**config.mk**
```make
export PLATFORM = ihp-sg13g2
export DESIGN_NAME = ym_stereo_accumulator
export DESIGN_NICKNAME = d
export VERILOG_FILES = /design/src/rtl/ym_stereo_accumulator.sv
export SDC_FILE = /design/constraint.sdc
export NUM_CORES = 1
export LEC_CHECK = 0
export BUFFER_PORTS_ARGS = -buffer_cell sg13g2_buf_4
export CAP_MARGIN = 20
export CORE_ASPECT_RATIO = 2
export CORE_MARGIN = 22
export CORE_UTILIZATION = 40
export DETAILED_ROUTE_END_ITERATION = 10
export HOLD_SLACK_MARGIN = 0.03
export PLACE_DENSITY = 0.6
export SETUP_SLACK_MARGIN = 0.02
export SLEW_MARGIN = 20
export SYNTH_ARGS = -nofsm -noshare
export SYNTH_HDL_FRONTEND = slang
export SYNTH_SLANG_ARGS = --single-unit
```
**constraint.sdc**
```tcl
create_clock -name MCLK -period 3.47 [get_ports MCLK]
set_clock_uncertainty 0.2 [all_clocks]
set_input_delay 0.8675 -clock MCLK [delete_from_list [all_inputs] [get_ports MCLK]]
set_output_delay 0.8675 -clock MCLK [all_outputs]
set_load 0.01 [all_outputs]
```
**src/rtl/ym_stereo_accumulator.sv**
```systemverilog
// Frame-level stereo mixer: sums panned, time-multiplexed channel slots and emits saturated PCM per frame.
// Optional one-pole output low-pass filter is enabled by defining YM_STEREO_ACC_LPF_EN.
module ym_stereo_accumulator #(
    parameter int unsigned NUM_CH     = 6,
    parameter int unsigned IN_W       = 9,
    parameter int unsigned OUT_W      = 16,
    parameter int unsigned GAIN_SHIFT = 5,
    parameter int unsigned LPF_SHIFT  = 3
) (
    input  logic                      MCLK,
    input  logic                      reset,
    input  logic                      slot_en,
    input  logic [$clog2(NUM_CH)-1:0] slot_ch,
    input  logic [IN_W-1:0]           slot_data,
    input  logic [1:0]                slot_pan,
    input  logic                      slot_active,
    output logic [OUT_W-1:0]          out_l,
    output logic [OUT_W-1:0]          out_r,
    output logic                      out_valid,
    output logic [1:0]                clip,
    output logic                      dup_err
);

    localparam int unsigned CH_W = $clog2(NUM_CH);
    localparam int unsigned A_W  = IN_W + CH_W + 1;
    localparam int unsigned Y_W  = (A_W + GAIN_SHIFT > OUT_W) ? (A_W + GAIN_SHIFT) : OUT_W;
    localparam logic [CH_W-1:0] LAST_CH  = CH_W'(NUM_CH - 1);
    localparam logic [CH_W:0]   NUM_CH_X = (CH_W + 1)'(NUM_CH);

    logic signed [A_W-1:0] acc_l, acc_r;
    logic [NUM_CH-1:0]     seen;

    logic signed [IN_W-1:0] s;
    logic signed [A_W-1:0]  con_l, con_r, sum_l, sum_r;
    logic                   in_range, seen_hit, accept, dup, close;
    logic [NUM_CH-1:0]      seen_set;
    logic [OUT_W:0]         sat_l, sat_r;

    // Gain-shift then clamp to OUT_W; MSB of the result is the clip flag.
    function automatic logic [OUT_W:0] sat(input logic signed [A_W-1:0] v);
        logic signed [Y_W-1:0] y;
        logic [Y_W-OUT_W:0]    hi;
        y  = Y_W'(v);
        y  = y <<< GAIN_SHIFT;
        hi = y[Y_W-1:OUT_W-1];
        if ((&hi) || (~|hi))
            return {1'b0, y[OUT_W-1:0]};
        else if (y[Y_W-1])
            return {1'b1, 1'b1, (OUT_W-1)'(0)};
        else
            return {1'b1, 1'b0, {(OUT_W-1){1'b1}}};
    endfunction

    // Slot decode: signed conversion, duplicate/range check, panned contribution.
    always_comb begin
        s        = signed'({~slot_data[IN_W-1], slot_data[IN_W-2:0]});
        in_range = ({1'b0, slot_ch} < NUM_CH_X);
        seen_hit = 1'b0;
        seen_set = '0;
        for (int i = 0; i < NUM_CH; i++) begin
            if (slot_ch == CH_W'(i)) begin
                seen_hit    = seen[i];
                seen_set[i] = 1'b1;
            end
        end
        accept = slot_en & in_range & ~seen_hit;
        dup    = slot_en & (~in_range | seen_hit);
        close  = slot_en & (slot_ch == LAST_CH);
        con_l  = (accept & slot_active & slot_pan[1]) ? A_W'(s) : '0;
        con_r  = (accept & slot_active & slot_pan[0]) ? A_W'(s) : '0;
        sum_l  = acc_l + con_l;
        sum_r  = acc_r + con_r;
        sat_l  = sat(sum_l);
        sat_r  = sat(sum_r);
    end

    // Frame accumulators, seen mask and sticky index error.
    always_ff @(posedge MCLK or posedge reset) begin
        if (reset) begin
            acc_l   <= '0;
            acc_r   <= '0;
            seen    <= '0;
            dup_err <= 1'b0;
        end else begin
            if (dup)
                dup_err <= 1'b1;
            if (close) begin
                acc_l <= '0;
                acc_r <= '0;
                seen  <= '0;
            end else if (accept) begin
                acc_l <= sum_l;
                acc_r <= sum_r;
                seen  <= seen | seen_set;
            end
        end
    end

`ifdef YM_STEREO_ACC_LPF_EN
    localparam int unsigned F_W = OUT_W + LPF_SHIFT;

    logic [OUT_W-1:0]      y_l_q, y_r_q;
    logic [1:0]            clip_q;
    logic                  vld_q;
    logic signed [F_W-1:0] f_l, f_r;

    // f += ((y << LPF_SHIFT) - f) >>> LPF_SHIFT, all in the extended fixed-point domain.
    function automatic logic signed [F_W-1:0] lpf_step(input logic signed [F_W-1:0] f,
                                                       input logic [OUT_W-1:0] y);
        logic signed [F_W:0] yx;
        logic signed [F_W:0] d;
        yx = (F_W + 1)'(signed'(y));
        yx = yx <<< LPF_SHIFT;
        d  = (yx - (F_W + 1)'(f)) >>> LPF_SHIFT;
        return f + F_W'(d);
    endfunction

    // Saturated sample stage followed by the filter stage.
    always_ff @(posedge MCLK or posedge reset) begin
        if (reset) begin
            y_l_q     <= '0;
            y_r_q     <= '0;
            clip_q    <= '0;
            vld_q     <= 1'b0;
            f_l       <= '0;
            f_r       <= '0;
            clip      <= '0;
            out_valid <= 1'b0;
        end else begin
            vld_q     <= close;
            out_valid <= vld_q;
            if (close) begin
                y_l_q  <= sat_l[OUT_W-1:0];
                y_r_q  <= sat_r[OUT_W-1:0];
                clip_q <= {sat_l[OUT_W], sat_r[OUT_W]};
            end
            if (vld_q) begin
                f_l  <= lpf_step(f_l, y_l_q);
                f_r  <= lpf_step(f_r, y_r_q);
                clip <= clip_q;
            end
        end
    end

    assign out_l = f_l[F_W-1:LPF_SHIFT];
    assign out_r = f_r[F_W-1:LPF_SHIFT];
`else
    // Output registers load on the edge that samples the closing slot.
    always_ff @(posedge MCLK or posedge reset) begin
        if (reset) begin
            out_l     <= '0;
            out_r     <= '0;
            clip      <= '0;
            out_valid <= 1'b0;
        end else begin
            out_valid <= close;
            if (close) begin
                out_l <= sat_l[OUT_W-1:0];
                out_r <= sat_r[OUT_W-1:0];
                clip  <= {sat_l[OUT_W], sat_r[OUT_W]};
            end
        end
    end
`endif

endmodule

```
== Word-level counts from Yosys, hierarchy flattened ==
Cells that the tools add are included.
Operators by class
  $lt $le $gt $ge: 1
  muxes and demuxes: 24
  bitwise operators: 12
  reduce and logical (&&, ||, !) cells: 10
  equal/unequal tests: 5
  add/sub/neg operators: 2
Operator list (number)
  $mux 13: 6
  $mux 17: 2
  $mux 16: 2
  $add 13x13->13: 2
  $mux 1: 12
  $mux 6: 2
  $and 1x1->1: 7
  $eq 3x2->1 const B: 2
  $eq 3x3->1 const B: 2
  $or 6x6->6: 1
  $reduce_and 3->1: 2
  $reduce_or 3->1: 2
  $eq 3x1->1 const B: 1
  $logic_not 3->1: 1
  $lt 3x3->1 const B: 1
  $not 1->1: 3
  $logic_not 1->1: 2
  $logic_or 1x1->1: 2
  $reduce_bool 2->1: 1
  $or 1x1->1: 1
Word-level totals
  bits in registers: 68
  output and inout port bits: 36
  logic and storage cells: 62
  input port bits: 18

== Depth between registers and ports, before layout ==
Gate-level depths: netlist (run 1).
  depth after elaboration: 17
  depth in mapped cells: 15
  mapped depth without buffers: 10

== Worst setup path after synthesis (run 1) ==
No wires, ideal clock.
  kind: input port to flip-flop
  start: input port slot_ch[0]
  end: register out_l[12]
  stages: 15
  slack: 0.569 ns
  data required time: 3.143 ns
  library setup time: 0.127 ns
  data arrival time: 2.574 ns
  cells stage by stage: buf_16 > mux2_1 > o21ai_1 > buf_2 > nand3_1 > buf_4 > nor4_1 > or3_1 > buf_8 > or4_1 > nand3b_1 > or4_2 > buf_8 > and2_1 > o21ai_1
On the way
  cells in the longest elaborated chain, start to end: 17
  elaborated cells on any way between the ends: 27
  those cells by class: add/sub (1); order compare (1); eq/ne (5); mux (9); bitwise (6); reduce/logical (5)
Ends and longest elaborated chain
  start, declared: line 13  | input logic [$clog2(NUM_CH)-1:0] slot_ch,
  $logic_not 3->1: line 61  | if (slot_ch == CH_W'(i)) begin
  $mux 1 (6 in series): line 61
  $not 1->1: line 66  | accept = slot_en & in_range & ~seen_hit;
  $and 1x1->1: line 66
  $and 1x1->1 (2 in series): line 69  | con_l = (accept & slot_active & slot_pan[1]) ? A_W'(s) : '0;
  $mux 13: line 69
  $add 13x13->13: line 71  | sum_l = acc_l + con_l;
  $reduce_or 3->1: line 46  | if ((&hi) || (~|hi))
  $logic_not 1->1: line 46
  $logic_or 1x1->1: line 46
  $mux 17: line 46
  end signal, assigned: line 158  | out_l <= sat_l[OUT_W-1:0];
  end, declared: line 17  | output logic [OUT_W-1:0] out_l,
Parallel ways exist; a longest one is shown, timed or not.
A chain may end at the register's enable or synchronous reset.

== Worst setup path in the final report (run 1) ==
  start: input port slot_ch[0]
  end: register out_l[9]
Same word-level chain as after synthesis.

==> impl_results.md, run 1 <==
- Status: complete, but fails checks
- Failing checks: fanout limit
- Antenna diodes: 0
- Vias in the first global route: 3454
- Top FF cell, synth: dfrbpq_1
- Post-synthesis simple-gate area fraction: 28.4%
- Metal3 wire len: 5280 um
- Die area: 32400 um^2
- Rows: 50
- Largest family of logic cells by synthesized area: simple AND/OR/NAND/NOR gates
- Routed length on Metal2: 8740 um
- Clk Latency, worst-skew pair: 300 ps
- H-tree depth: 4
- XOR/XNOR Fraction of Synth Area: 7.26%
- Fill cell count: 1055
- Yosys reg bits: 60
- Post-DP HPWL: 12000 um
- R2R cell count: 12
- Syn Inst Count: 494
- Clock Power Share: 27.3%
- Routability cong.: 0.506
- Maximum vdd drop: 3.12 mV
- Sink Count: 60
- Sw Ratio: 27.1%
- Multiplexer area fraction after synthesis: 2.32%
- Period minus WS final: 2990 ps
- Post-Place Cells: 541
- Synth Warn #: 1
- R2r setup slk: 1010 ps
- Clock-pin slew on the worst setup and hold paths: 30 ps
- Slew margin rel.: 83.8%
- Ports: 54
- Worst Path Max Fanout: 8
- Mapped Nets: 512
- Routed len/inst: 26.3 um
- Initial antenna violation count: 0
- Final Hold Viols: 0
- Core footprint: 17900 um^2
- Worst reg2reg path startpoint: seen[4]$_DFFE_PP0P_
- Cell Pwr Density: 403 nW/um^2
- P&R area growth vs syn: 19.3%
- Worst Path Arrival: 2950 ps
- GRT Total Usage: 6.61%
- Buf/Inv on CP: 3
- Worst setup EP type: register
- Mean Syn Cell Area: 14.6 um^2
- CTS tree: done
- Worst slack, placed: 146 ps
- Top Metal Used: Metal5
- Crit start category: primary input
- Largest net degree at the start of global routing: 17
- CTS Buf Count: 17
- Share of cells above drive strength 1: 13.7%
- Finished Layout Cells: 562
- Post-synthesis compound-gate area fraction: 13.5%
- Number of remaining DRC errors: 0
- Internal power: 2.52 mW
- Post-CTS sizing: 0
- Critical path required time: 3430 ps
- Max Slew Vio Count: 0
- Critical path capture point: out_l[9]$_DFFE_PP0P_
- Fmax: 335 MHz
- Setup_tns: 0 ps
- Max-fanout violation count: 1
- Total number of vias: 3633
- IO buf count: 53
- WL final: 14800 um
- Tap cells: 0
- Worst R2R End: out_l[9]$_DFFE_PP0P_
- Slew @ Worst Pin: 405 ps
- WS Path Type: primary input to register
- Pleak: 638 nW
- CP Cell Sequence: buf_4, mux4_1, nand2_2, nand3_1, buf_2, nor3_2, a21o_1, or4_1, nand3b_1, or4_2, buf_1, and2_1, o21ai_1
- Vias per cell: 6.46
- Worst path depth: 13
- Root Driver: buf_8
- RSZ-0062 raised after global routing: no
- CP startpoint: slot_ch[0]
- Post-synth top area cell: dfrbpq_1
- Aggregate global routing overflow: 0
- Die span in y: 234 um
- Top post-synthesis cells by area: dfrbpq_1 (41%), o21ai_1 (5.8%), nor2_1 (5.4%)
- Synth top area share: 40.8%
- Hold_buf cts: 0
- Comb pwr share: 29.6%
- First-pass iteration count of the detailed router: 5
- Final worst setup slack: 483 ps
- Final period utilization: 86.1%
- First-pass GRT wire length: 23300 um
- Final setup violation count: 0
- Postcts setup bufs: 0
- Slowest CP cell: or4_2
- Cell Area, Synth: 7200 um^2
- 1st-iter DRT viols: 253
- Die X: 139 um
- Starting Density: 40.3%
- CTS max path bufs: 2
- CP max stage delay: 310 ps
- Crit-path leading delay family: simple AND/OR/NAND/NOR gates
- Part of the power in registers: 43.0%
- Yosys cell types: 36
- Final #Nets: 578
- Max cap viols: 0
- Minimum hold slack: 82.9 ps
- Antenna-violating nets left: 0
- Seq/Total Area, Yosys: 40.8%
- HP Class: register to register
- P_sw: 0.938 mW
- WL Metal4: 716 um
## kinds of logic after synthesis
family	Yosys count
AO/OA/AOI/OAI	94
buffers and inverters	65
XOR/XNOR	36
multiplexers	8
flip-flops	60
AND/OR/NAND/NOR	231
## cell usage in the layout (no fill, tap or decap), types with 2 or more instances in the layout
| cell type | instances |
|---|---|
| a21o_1 | 9 |
| a21oi_1 | 21 |
| a221oi_1 | 13 |
| a22oi_1 | 4 |
| and2_1 | 29 |
| and3_1 | 8 |
| and4_1 | 3 |
| buf_1 | 41 |
| buf_16 | 16 |
| buf_4 | 53 |
| dfrbpq_1 | 60 |
| inv_1 | 21 |
| mux2_1 | 6 |
| nand2_1 | 52 |
| nand3_1 | 31 |
| nand3b_1 | 3 |
| nand4_1 | 11 |
| nor2_1 | 54 |
| nor2b_1 | 5 |
| nor3_1 | 9 |
| nor3_2 | 2 |
| nor4_1 | 3 |
| o21ai_1 | 46 |
| or2_1 | 8 |
| or3_1 | 9 |
| xnor2_1 | 25 |
| xor2_1 | 11 |
## sequential cells by signal, summed over array words and instances (netlist names)
| signal | count |
|---|---|
| clip | 2 |
| acc_l | 13 |
| out_valid | 1 |
| acc_r | 13 |
| dup_err | 1 |
| out_r | 12 |
| out_l | 12 |
| seen | 6 |
## power by group through the flow
stage	clock network [mW]	logic (mW)	registers, mW
final	0.945	1.02	1.49
after global routing	0.993	1.14	1.52
after CTS	0.960	1.04	1.49
after detailed placement	0	1.03	1.50
after global placement	0	1.02	1.49
after floorplan	0	0.702	1.45
## area by class of cell
| cell class | instances | area [um^2] | area share (%) |
|---|---|---|---|
| clock buffer | 17 | 749 | 8.73 |
| clock inverter | 4 | 21.8 | 0.254 |
| inverter | 17 | 92.5 | 1.08 |
| multi-input combinational | 369 | 3710 | 43.2 |
| sequential | 60 | 2940 | 34.2 |
| timing repair buffer | 95 | 1080 | 12.5 |
## cells in the mapped netlist, types with 2 or more instances
cell type,instances
nor3_2,2
buf_1,32
buf_2,10
buf_4,3
nor4_1,3
nor2b_1,5
mux2_1,6
nor2_1,54
nand3b_1,3
xnor2_1,25
nor3_1,9
and4_1,3
a21o_1,9
buf_8,2
a21oi_1,21
a22oi_1,4
a221oi_1,13
nand4_1,11
inv_1,17
dfrbpq_1,60
xor2_1,11
and3_1,8
or2_1,8
and2_1,29
or3_1,9
o21ai_1,46
nand2_1,52
nand3_1,31
## worst min-delay path: cells and delay by family, from the launching register on
| family | cells | cell delay (ps) |
|---|---|---|
| flops | 1 | 170 |
| compound gates | 1 | 40 |
| simple gates | 1 | 40 |
## per-layer routing
layer | track usage, % | vias to the layer above
Metal1 | - | 1859
Metal3 | 8.05 | 104
Metal4 | 0.347 | 2
Metal5 | 0 | -
Metal2 | 19.6 | 1668
## per-stage QoR
step,total power [mW],utilization (%),cell area (um^2)
after floorplan,2.15,-,7200
after global placement,2.51,43.7,7810
after detailed placement,2.53,43.7,7810
after CTS,3.49,48.0,8580
after global routing,3.65,48.0,8580
final,3.46,48.0,8580
## how the worst min path moves through the flow
stage | cells after the start | startpoint | slack (ps) | end
floorplan | 1 | seen[5]$_DFFE_PP0P_ | 50 | seen[5]$_DFFE_PP0P_
global placement | 2 | out_l[7]$_DFFE_PP0P_ | 70 | out_l[7]$_DFFE_PP0P_
detailed placement | 2 | out_l[6]$_DFFE_PP0P_ | 80 | out_l[6]$_DFFE_PP0P_
CTS | 2 | out_l[6]$_DFFE_PP0P_ | 90 | out_l[6]$_DFFE_PP0P_
global route | 1 | dup_err$_DFFE_PP0P_ | 100 | dup_err$_DFFE_PP0P_
finish | 2 | out_l[7]$_DFFE_PP0P_ | 80 | out_l[7]$_DFFE_PP0P_
(Power assumes the default switching activity.)
==> run 2: changes to the inputs <==
--- a/config.mk
+++ b/config.mk
@@ -7,7 +7,7 @@
 export LEC_CHECK = 0
 export BUFFER_PORTS_ARGS = -buffer_cell sg13g2_buf_4
 export CAP_MARGIN = 20
-export CORE_ASPECT_RATIO = 2
+export CORE_ASPECT_RATIO = 1.25
 export CORE_MARGIN = 22
 export CORE_UTILIZATION = 40
 export DETAILED_ROUTE_END_ITERATION = 10
==> run 2 against run 1 <==
Compared with the run above: the run still ends with fanout limit unresolved; final cell count is 0.71% lower; critical path depth fell by 1; clock power is 0.4% higher; total power decreased by 0.52%; combinational power is essentially flat; sequential power about the same; setup slack improved by 28 ps; routed wire length decreased by 5.1%; global-route usage is 0.35 points lower; largest cell class unchanged; largest power group unchanged.
==> impl_results.md, run 2 (synthesis results as in run 1) <==
- Status: complete, but fails checks
- Failing checks: fanout limit
- Maximum vdd drop: 9.36 mV (+200%)
- Period minus WS final: 2960 ps (-28.3 ps)
- CTS tree: done
- P&R area growth vs syn: 18.9%
- Hold_buf cts: 0 (unchanged)
- Largest regs: acc_l: 13 flops, acc_r: 13 flops
- Max cap viols: 0 (unchanged)
- First-pass GRT wire length: 22400 um (-4.1%)
- CTS max path bufs: 2 (unchanged)
- Slew margin rel.: 84.1% (+0.21 points)
- Clock-pin slew on the worst setup and hold paths: 30 ps (about the same)
- CP max stage delay: 310 ps (about the same)
- Critical path required time: 3430 ps (about the same)
- Pleak: 618 nW (-3.2%)
- IO buf count: 53 (unchanged)
- Worst slack, placed: 206 ps (+60.0 ps)
- Share of cells above drive strength 1: 13.6% (-0.081 points)
- Die area: 31800 um^2 (-2.0%)
- Post-Place Cells: 537 (-0.74%)
- Final worst setup slack: 511 ps (+28.3 ps)
- Routed len/inst: 25.2 um (-4.4%)
- Aggregate global routing overflow: 0 (unchanged)
- First-pass iteration count of the detailed router: 4 (-1)
- Rows: 39 (-22%)
- Fill cell count: 1061 (+0.57%)
- Post-DP HPWL: 11300 um (-5.7%)
- Post-CTS sizing: 0 (unchanged)
- Final Hold Viols: 0 (unchanged)
- Tap cells: 0 (unchanged)
- Starting Density: 40.8% (+0.58 points)
- R2R cell count: 11 (-1)
- Total number of vias: 3538 (-2.6%)
- Slew @ Worst Pin: 400 ps (-5.15 ps)
- Buf/Inv on CP: 2 (-1)
- Final period utilization: 85.3% (-0.81 points)
- Cell Pwr Density: 402 nW/um^2 (-0.16%)
- Die span in y: 194 um (-17%)
- Total power: 3.44 mW (-0.52%)
- Max-fanout violation count: 1 (unchanged)
- Root Driver: buf_8
- Antenna diodes: 0 (unchanged)
- Die X: 164 um (+18%)
- Crit start category: primary input
- Routability cong.: 0.512 (+1.3%)
- Most common cell after layout, fill and taps aside: dfrbpq_1
- Most frequent cells in the layout: dfrbpq_1 (60), nor2_1 (54), buf_4 (53), nand2_1 (52), o21ai_1 (46)
- Core footprint: 17600 um^2 (-1.4%)
- Hold depth: 1 (-1)
- Setup_tns: 0 ps (unchanged)
- Minimum hold slack: 75.4 ps (-7.57 ps)
- Postcts setup bufs: 0 (unchanged)
- Worst Path Max Fanout: 8 (unchanged)
- WS Path Type: primary input to register
- Fmax: 338 MHz (+0.96%)
- Final setup violation count: 0 (unchanged)
- Finished Layout Cells: 558 (-0.71%)
- Final #Nets: 574 (-0.69%)
- Slowest CP cell: or4_2
- Vias per cell: 6.34 (-1.9%)
- 1st-iter DRT viols: 205 (-19%)
- GRT Total Usage: 6.26% (-0.35 points)
- Crit-path leading delay family: simple AND/OR/NAND/NOR gates
- Sink Count: 60 (unchanged)
- HP Class: register to register
- H-tree depth: 4 (unchanged)
- Ports: 54 (unchanged)
- RSZ-0062 raised after global routing: no
- Most numerous cell on the critical path: o21ai_1
- Number of remaining DRC errors: 0 (unchanged)
- Clk Latency, worst-skew pair: 300 ps (about the same)
- CP Cell Sequence: buf_4, mux2_1, o21ai_1, nand3_1, nor4_1, or3_1, or4_1, nand3b_1, or4_2, buf_1, and2_1, o21ai_1
- Max Slew Vio Count: 0 (unchanged)
- Antenna-violating nets left: 0 (unchanged)
- Worst Path Arrival: 2920 ps (-30 ps)
- Initial antenna violation count: 0 (unchanged)
- Largest net degree at the start of global routing: 17 (unchanged)
- CTS Buf Count: 17 (unchanged)
- Worst setup EP type: register
- WL final: 14000 um (-5.1%)
- Worst path depth: 12 (-1)
- Vias in the first global route: 3471 (+0.49%)
run 2: changes by cell type in the layout (fill, tap and decap cells not counted), sizes merged:
| cell | before | now |
|---|---|---|
| buf | 112 | 108 |
run 2: routing by layer:
layer   GRT usage (%)  up-vias  wire length [um]
Metal3           8.68       83              5490
Metal4          0.262        0               446
Metal2           17.2     1603              8100
Metal1              -     1852                 -
Metal5              0        -                 0
run 2: final cells by class:
cell class / count / area (um^2) / area share, %
clock buffers: 17 / 749 / 8.76
clock inverters: 4 / 21.8 / 0.255
inverters: 17 / 92.5 / 1.08
multi-input cells: 369 / 3710 / 43.3
flip-flops and latches: 60 / 2940 / 34.4
repair buffers: 91 / 1050 / 12.2
run 2: path summary, 6_finish.rpt:
kind,slack (ps),to,start
worst max-delay path,510,out_l[6]$_DFFE_PP0P_,slot_ch[0]
worst min-delay path,80,seen[5]$_DFFE_PP0P_,seen[5]$_DFFE_PP0P_
worst max register to register,1050,out_l[6]$_DFFE_PP0P_,acc_l[0]$_DFFE_PP0P_
worst min register to register,80,seen[5]$_DFFE_PP0P_,seen[5]$_DFFE_PP0P_
max in group asynchronous,1730,acc_l[4]$_DFFE_PP0P_,reset
min in group asynchronous,680,out_r[6]$_DFFE_PP0P_,reset
run 2: per-stage QoR:
| step | cell area (um^2) | util, % |
|---|---|---|
| final | 8550 | 48.5 |
| after global routing | 8550 | 48.5 |
| after CTS | 8550 | 48.5 |
| after detailed placement | 7780 | 44.2 |
| after global placement | 7780 | 44.2 |
| after floorplan | 7200 | - |
run 2: power breakdown:
part           switching [mW]  internal [mW]
logic                   0.505          0.501
clock network           0.257          0.691
registers               0.162           1.32
total                   0.925           2.51
==> run 3: changes to the inputs <==
--- a/config.mk
+++ b/config.mk
@@ -12,7 +12,7 @@
 export CORE_UTILIZATION = 40
 export DETAILED_ROUTE_END_ITERATION = 10
 export HOLD_SLACK_MARGIN = 0.03
-export PLACE_DENSITY = 0.6
+export PLACE_DENSITY = 0.62
 export SETUP_SLACK_MARGIN = 0.02
 export SLEW_MARGIN = 20
 export SYNTH_ARGS = -nofsm -noshare
==> constraint.sdc (replaced) <==
create_clock -name MCLK -period 2.61 [get_ports MCLK]
set_clock_uncertainty 0.2 [all_clocks]
set_input_delay 0.6525 -clock MCLK [delete_from_list [all_inputs] [get_ports MCLK]]
set_output_delay 0.6525 -clock MCLK [all_outputs]
set_load 0.01 [all_outputs]
==> run 3 against run 2 <==
Compared with the run above: the run still ends with fanout limit unresolved; non-clock buffer count rose by 61; design area increased by 6.5%; critical path type unchanged; register-to-register slack worse by 650 ps; sequential cell count stayed put; count of clock-buffer cells in the layout stayed put; core utilization is 3.2 points higher; critical endpoint is now out_l[13]$_DFFE_PP0P_.
==> impl_results.md, run 3 (synthesis results as in run 1) <==
- Final setup violation count: 0 (unchanged)
- Max Slew Vio Count: 0 (unchanged)
- Worst slack, placed: -135 ps (-342 ps)
- First-pass GRT wire length: 23700 um (+5.9%)
- Worst Path Arrival: 2410 ps (-510 ps)
- Share of cells above drive strength 1: 15.2% (+1.6 points)
- Clk Latency, worst-skew pair: 300 ps (about the same)
- RSZ-0062 raised after global routing: no
- Final worst setup slack: 175 ps (-336 ps)
- Routed length on Metal2: 8310 um (+2.7%)
- WL Metal4: 791 um (+77%)
- Routability cong.: 0.509 (-0.57%)
- Initial antenna violation count: 0 (unchanged)
- Total number of vias: 3802 (+7.5%)
- Post-CTS sizing: 0 (unchanged)
- Starting Density: 40.8% (unchanged)
- Maximum vdd drop: 8.44 mV (-9.8%)
- HP Class: register to register
- Routed len/inst: 24.6 um (-2.1%)
- Clock-pin slew on the worst setup and hold paths: 30 ps (about the same)
- Slew @ Worst Pin: 286 ps (-114 ps)
- Cell Area, Placed: 8310 um^2 (+6.8%)
- Post-DP HPWL: 12100 um (+6.5%)
- 1st-iter DRT viols: 240 (+17%)
- Post-Place Cells: 595 (+11%)
- Worst Path Max Fanout: 7 (-1)
- Largest regs: acc_l: 13 flops, acc_r: 13 flops
- Slew margin rel.: 88.6% (+4.6 points)
- CTS Buf Count: 17 (unchanged)
- Max cap viols: 0 (unchanged)
- Aggregate global routing overflow: 0 (unchanged)
- Max-fanout violation count: 1 (unchanged)
- Die span in y: 194 um (unchanged)
- Ports: 54 (unchanged)
- Largest net degree at the start of global routing: 17 (unchanged)
- Critical path required time: 2590 ps (-840 ps)
- WS Path Type: primary input to register
- CTS tree: done
- Die X: 164 um (unchanged)
- Final instance area: 9110 um^2 (+6.5%)
- GRT Total Usage: 6.71% (+0.46 points)
- P&R area growth vs syn: 26.6%
- Period minus WS final: 2440 ps
- Antenna-violating nets left: 0 (unchanged)
- Most common cell after layout, fill and taps aside: buf_1
- Tap cells: 0 (unchanged)
- First-pass iteration count of the detailed router: 4 (unchanged)
- Core footprint: 17600 um^2 (unchanged)
- Rows: 39 (unchanged)
- Die area: 31800 um^2 (unchanged)
- Finished Layout Cells: 619 (+11%)
- Number of remaining DRC errors: 0 (unchanged)
- Total power: 4.73 mW (+38%)
- Root Driver: buf_8
- Fill cell count: 1004 (-5.4%)
- CTS max path bufs: 2 (unchanged)
- WL final: 15200 um (+8.6%)
- Area occupied by multi-input gates: 3730 um^2 (+0.59%)
- IO buf count: 53 (unchanged)
- Final #Nets: 635 (+11%)
- Vias in the first global route: 3678 (+6.0%)
- Worst setup EP type: register
- Failing checks: fanout limit
- Final period utilization: 93.3%
- Crit start category: primary input
- Utilization after layout: 51.7% (+3.2 points)
- Final Hold Viols: 0 (unchanged)
- Sink Count: 60 (unchanged)
- Metal3 wire len: 6140 um (+12%)
- Fmax: 411 MHz
- Most frequent cells in the layout: buf_1 (83), dfrbpq_1 (60), buf_4 (57), nor2_1 (54), nand2_1 (52)
- Pleak: 597 nW (-3.3%)
- FF+latch area: 2940 um^2 (unchanged)
- Antenna diodes: 0 (unchanged)
- Status: complete, but fails checks
- Cell Pwr Density: 520 nW/um^2 (+29%)
- Vias per cell: 6.14 (-3.1%)
- H-tree depth: 4 (unchanged)
## run 3: routing by layer
metal	GRT usage (%)	share of wire, %	vias up
Metal1	-	-	1978
Metal4	0.116	5.2	0
Metal2	18.3	55	1714
Metal5	0	0	-
Metal3	9.53	40	110
## run 3: timing repair
| item | in CTS | in global routing |
|---|---|---|
| setup endpoints to repair | 0 | 8 |
| hold buffers | 0 | 0 |
| setup buffers | 0 | 3 |
| endpoints found under the hold margin | 0 | 0 |
## run 3: power breakdown
| group | switching [mW] | internal (mW) |
|---|---|---|
| Sequential | 0.219 | 1.76 |
| Clock | 0.357 | 0.920 |
| Combinational | 0.715 | 0.766 |
| Total | 1.29 | 3.44 |
## run 3: area by class of cell
cell class | instances | area share (%)
multi-input combinational | 369 | 40.9
clock buffer | 17 | 8.22
inverter | 17 | 1.02
clock inverter | 4 | 0.239
timing repair buffer | 152 | 17.4
sequential | 60 | 32.3
## run 3: per-stage QoR
stage / hold WS (ps) / TNS (ps)
floorplan: 54.4 / 0
global placement: 74.8 / -1810
detailed placement: 68.9 / -2490
CTS: 76.9 / 0
global route: 85.1 / 0
finish: 72.3 / 0
## run 3: worst max-delay path: stages
cell	delay [ps]
buf_4	90
mux2_1	160
o21ai_1	150
nand3_1	150
buf_8	120
nor3_2	90
buf_1	110
a21oi_2	90
buf_1	100
a21oi_1	140
nand3_1	130
nor2b_1	100
a21oi_1	130
buf_1	120
o21ai_1	70
## run 3: final timing paths
path | end | cells after the start | startpoint | slack [ps]
max | out_l[13]$_DFFE_PP0P_ | 15 | slot_ch[0] | 170
min | seen[5]$_DFFE_PP0P_ | 1 | seen[5]$_DFFE_PP0P_ | 70
max reg2reg | out_r[14]$_DFFE_PP0P_ | 12 | acc_r[4]$_DFFE_PP0P_ | 400
min reg2reg | seen[5]$_DFFE_PP0P_ | 1 | seen[5]$_DFFE_PP0P_ | 70
max in group asynchronous | acc_r[12]$_DFFE_PP0P_ | 4 | reset | 1210
min in group asynchronous | out_l[14]$_DFFE_PP0P_ | 2 | reset | 580
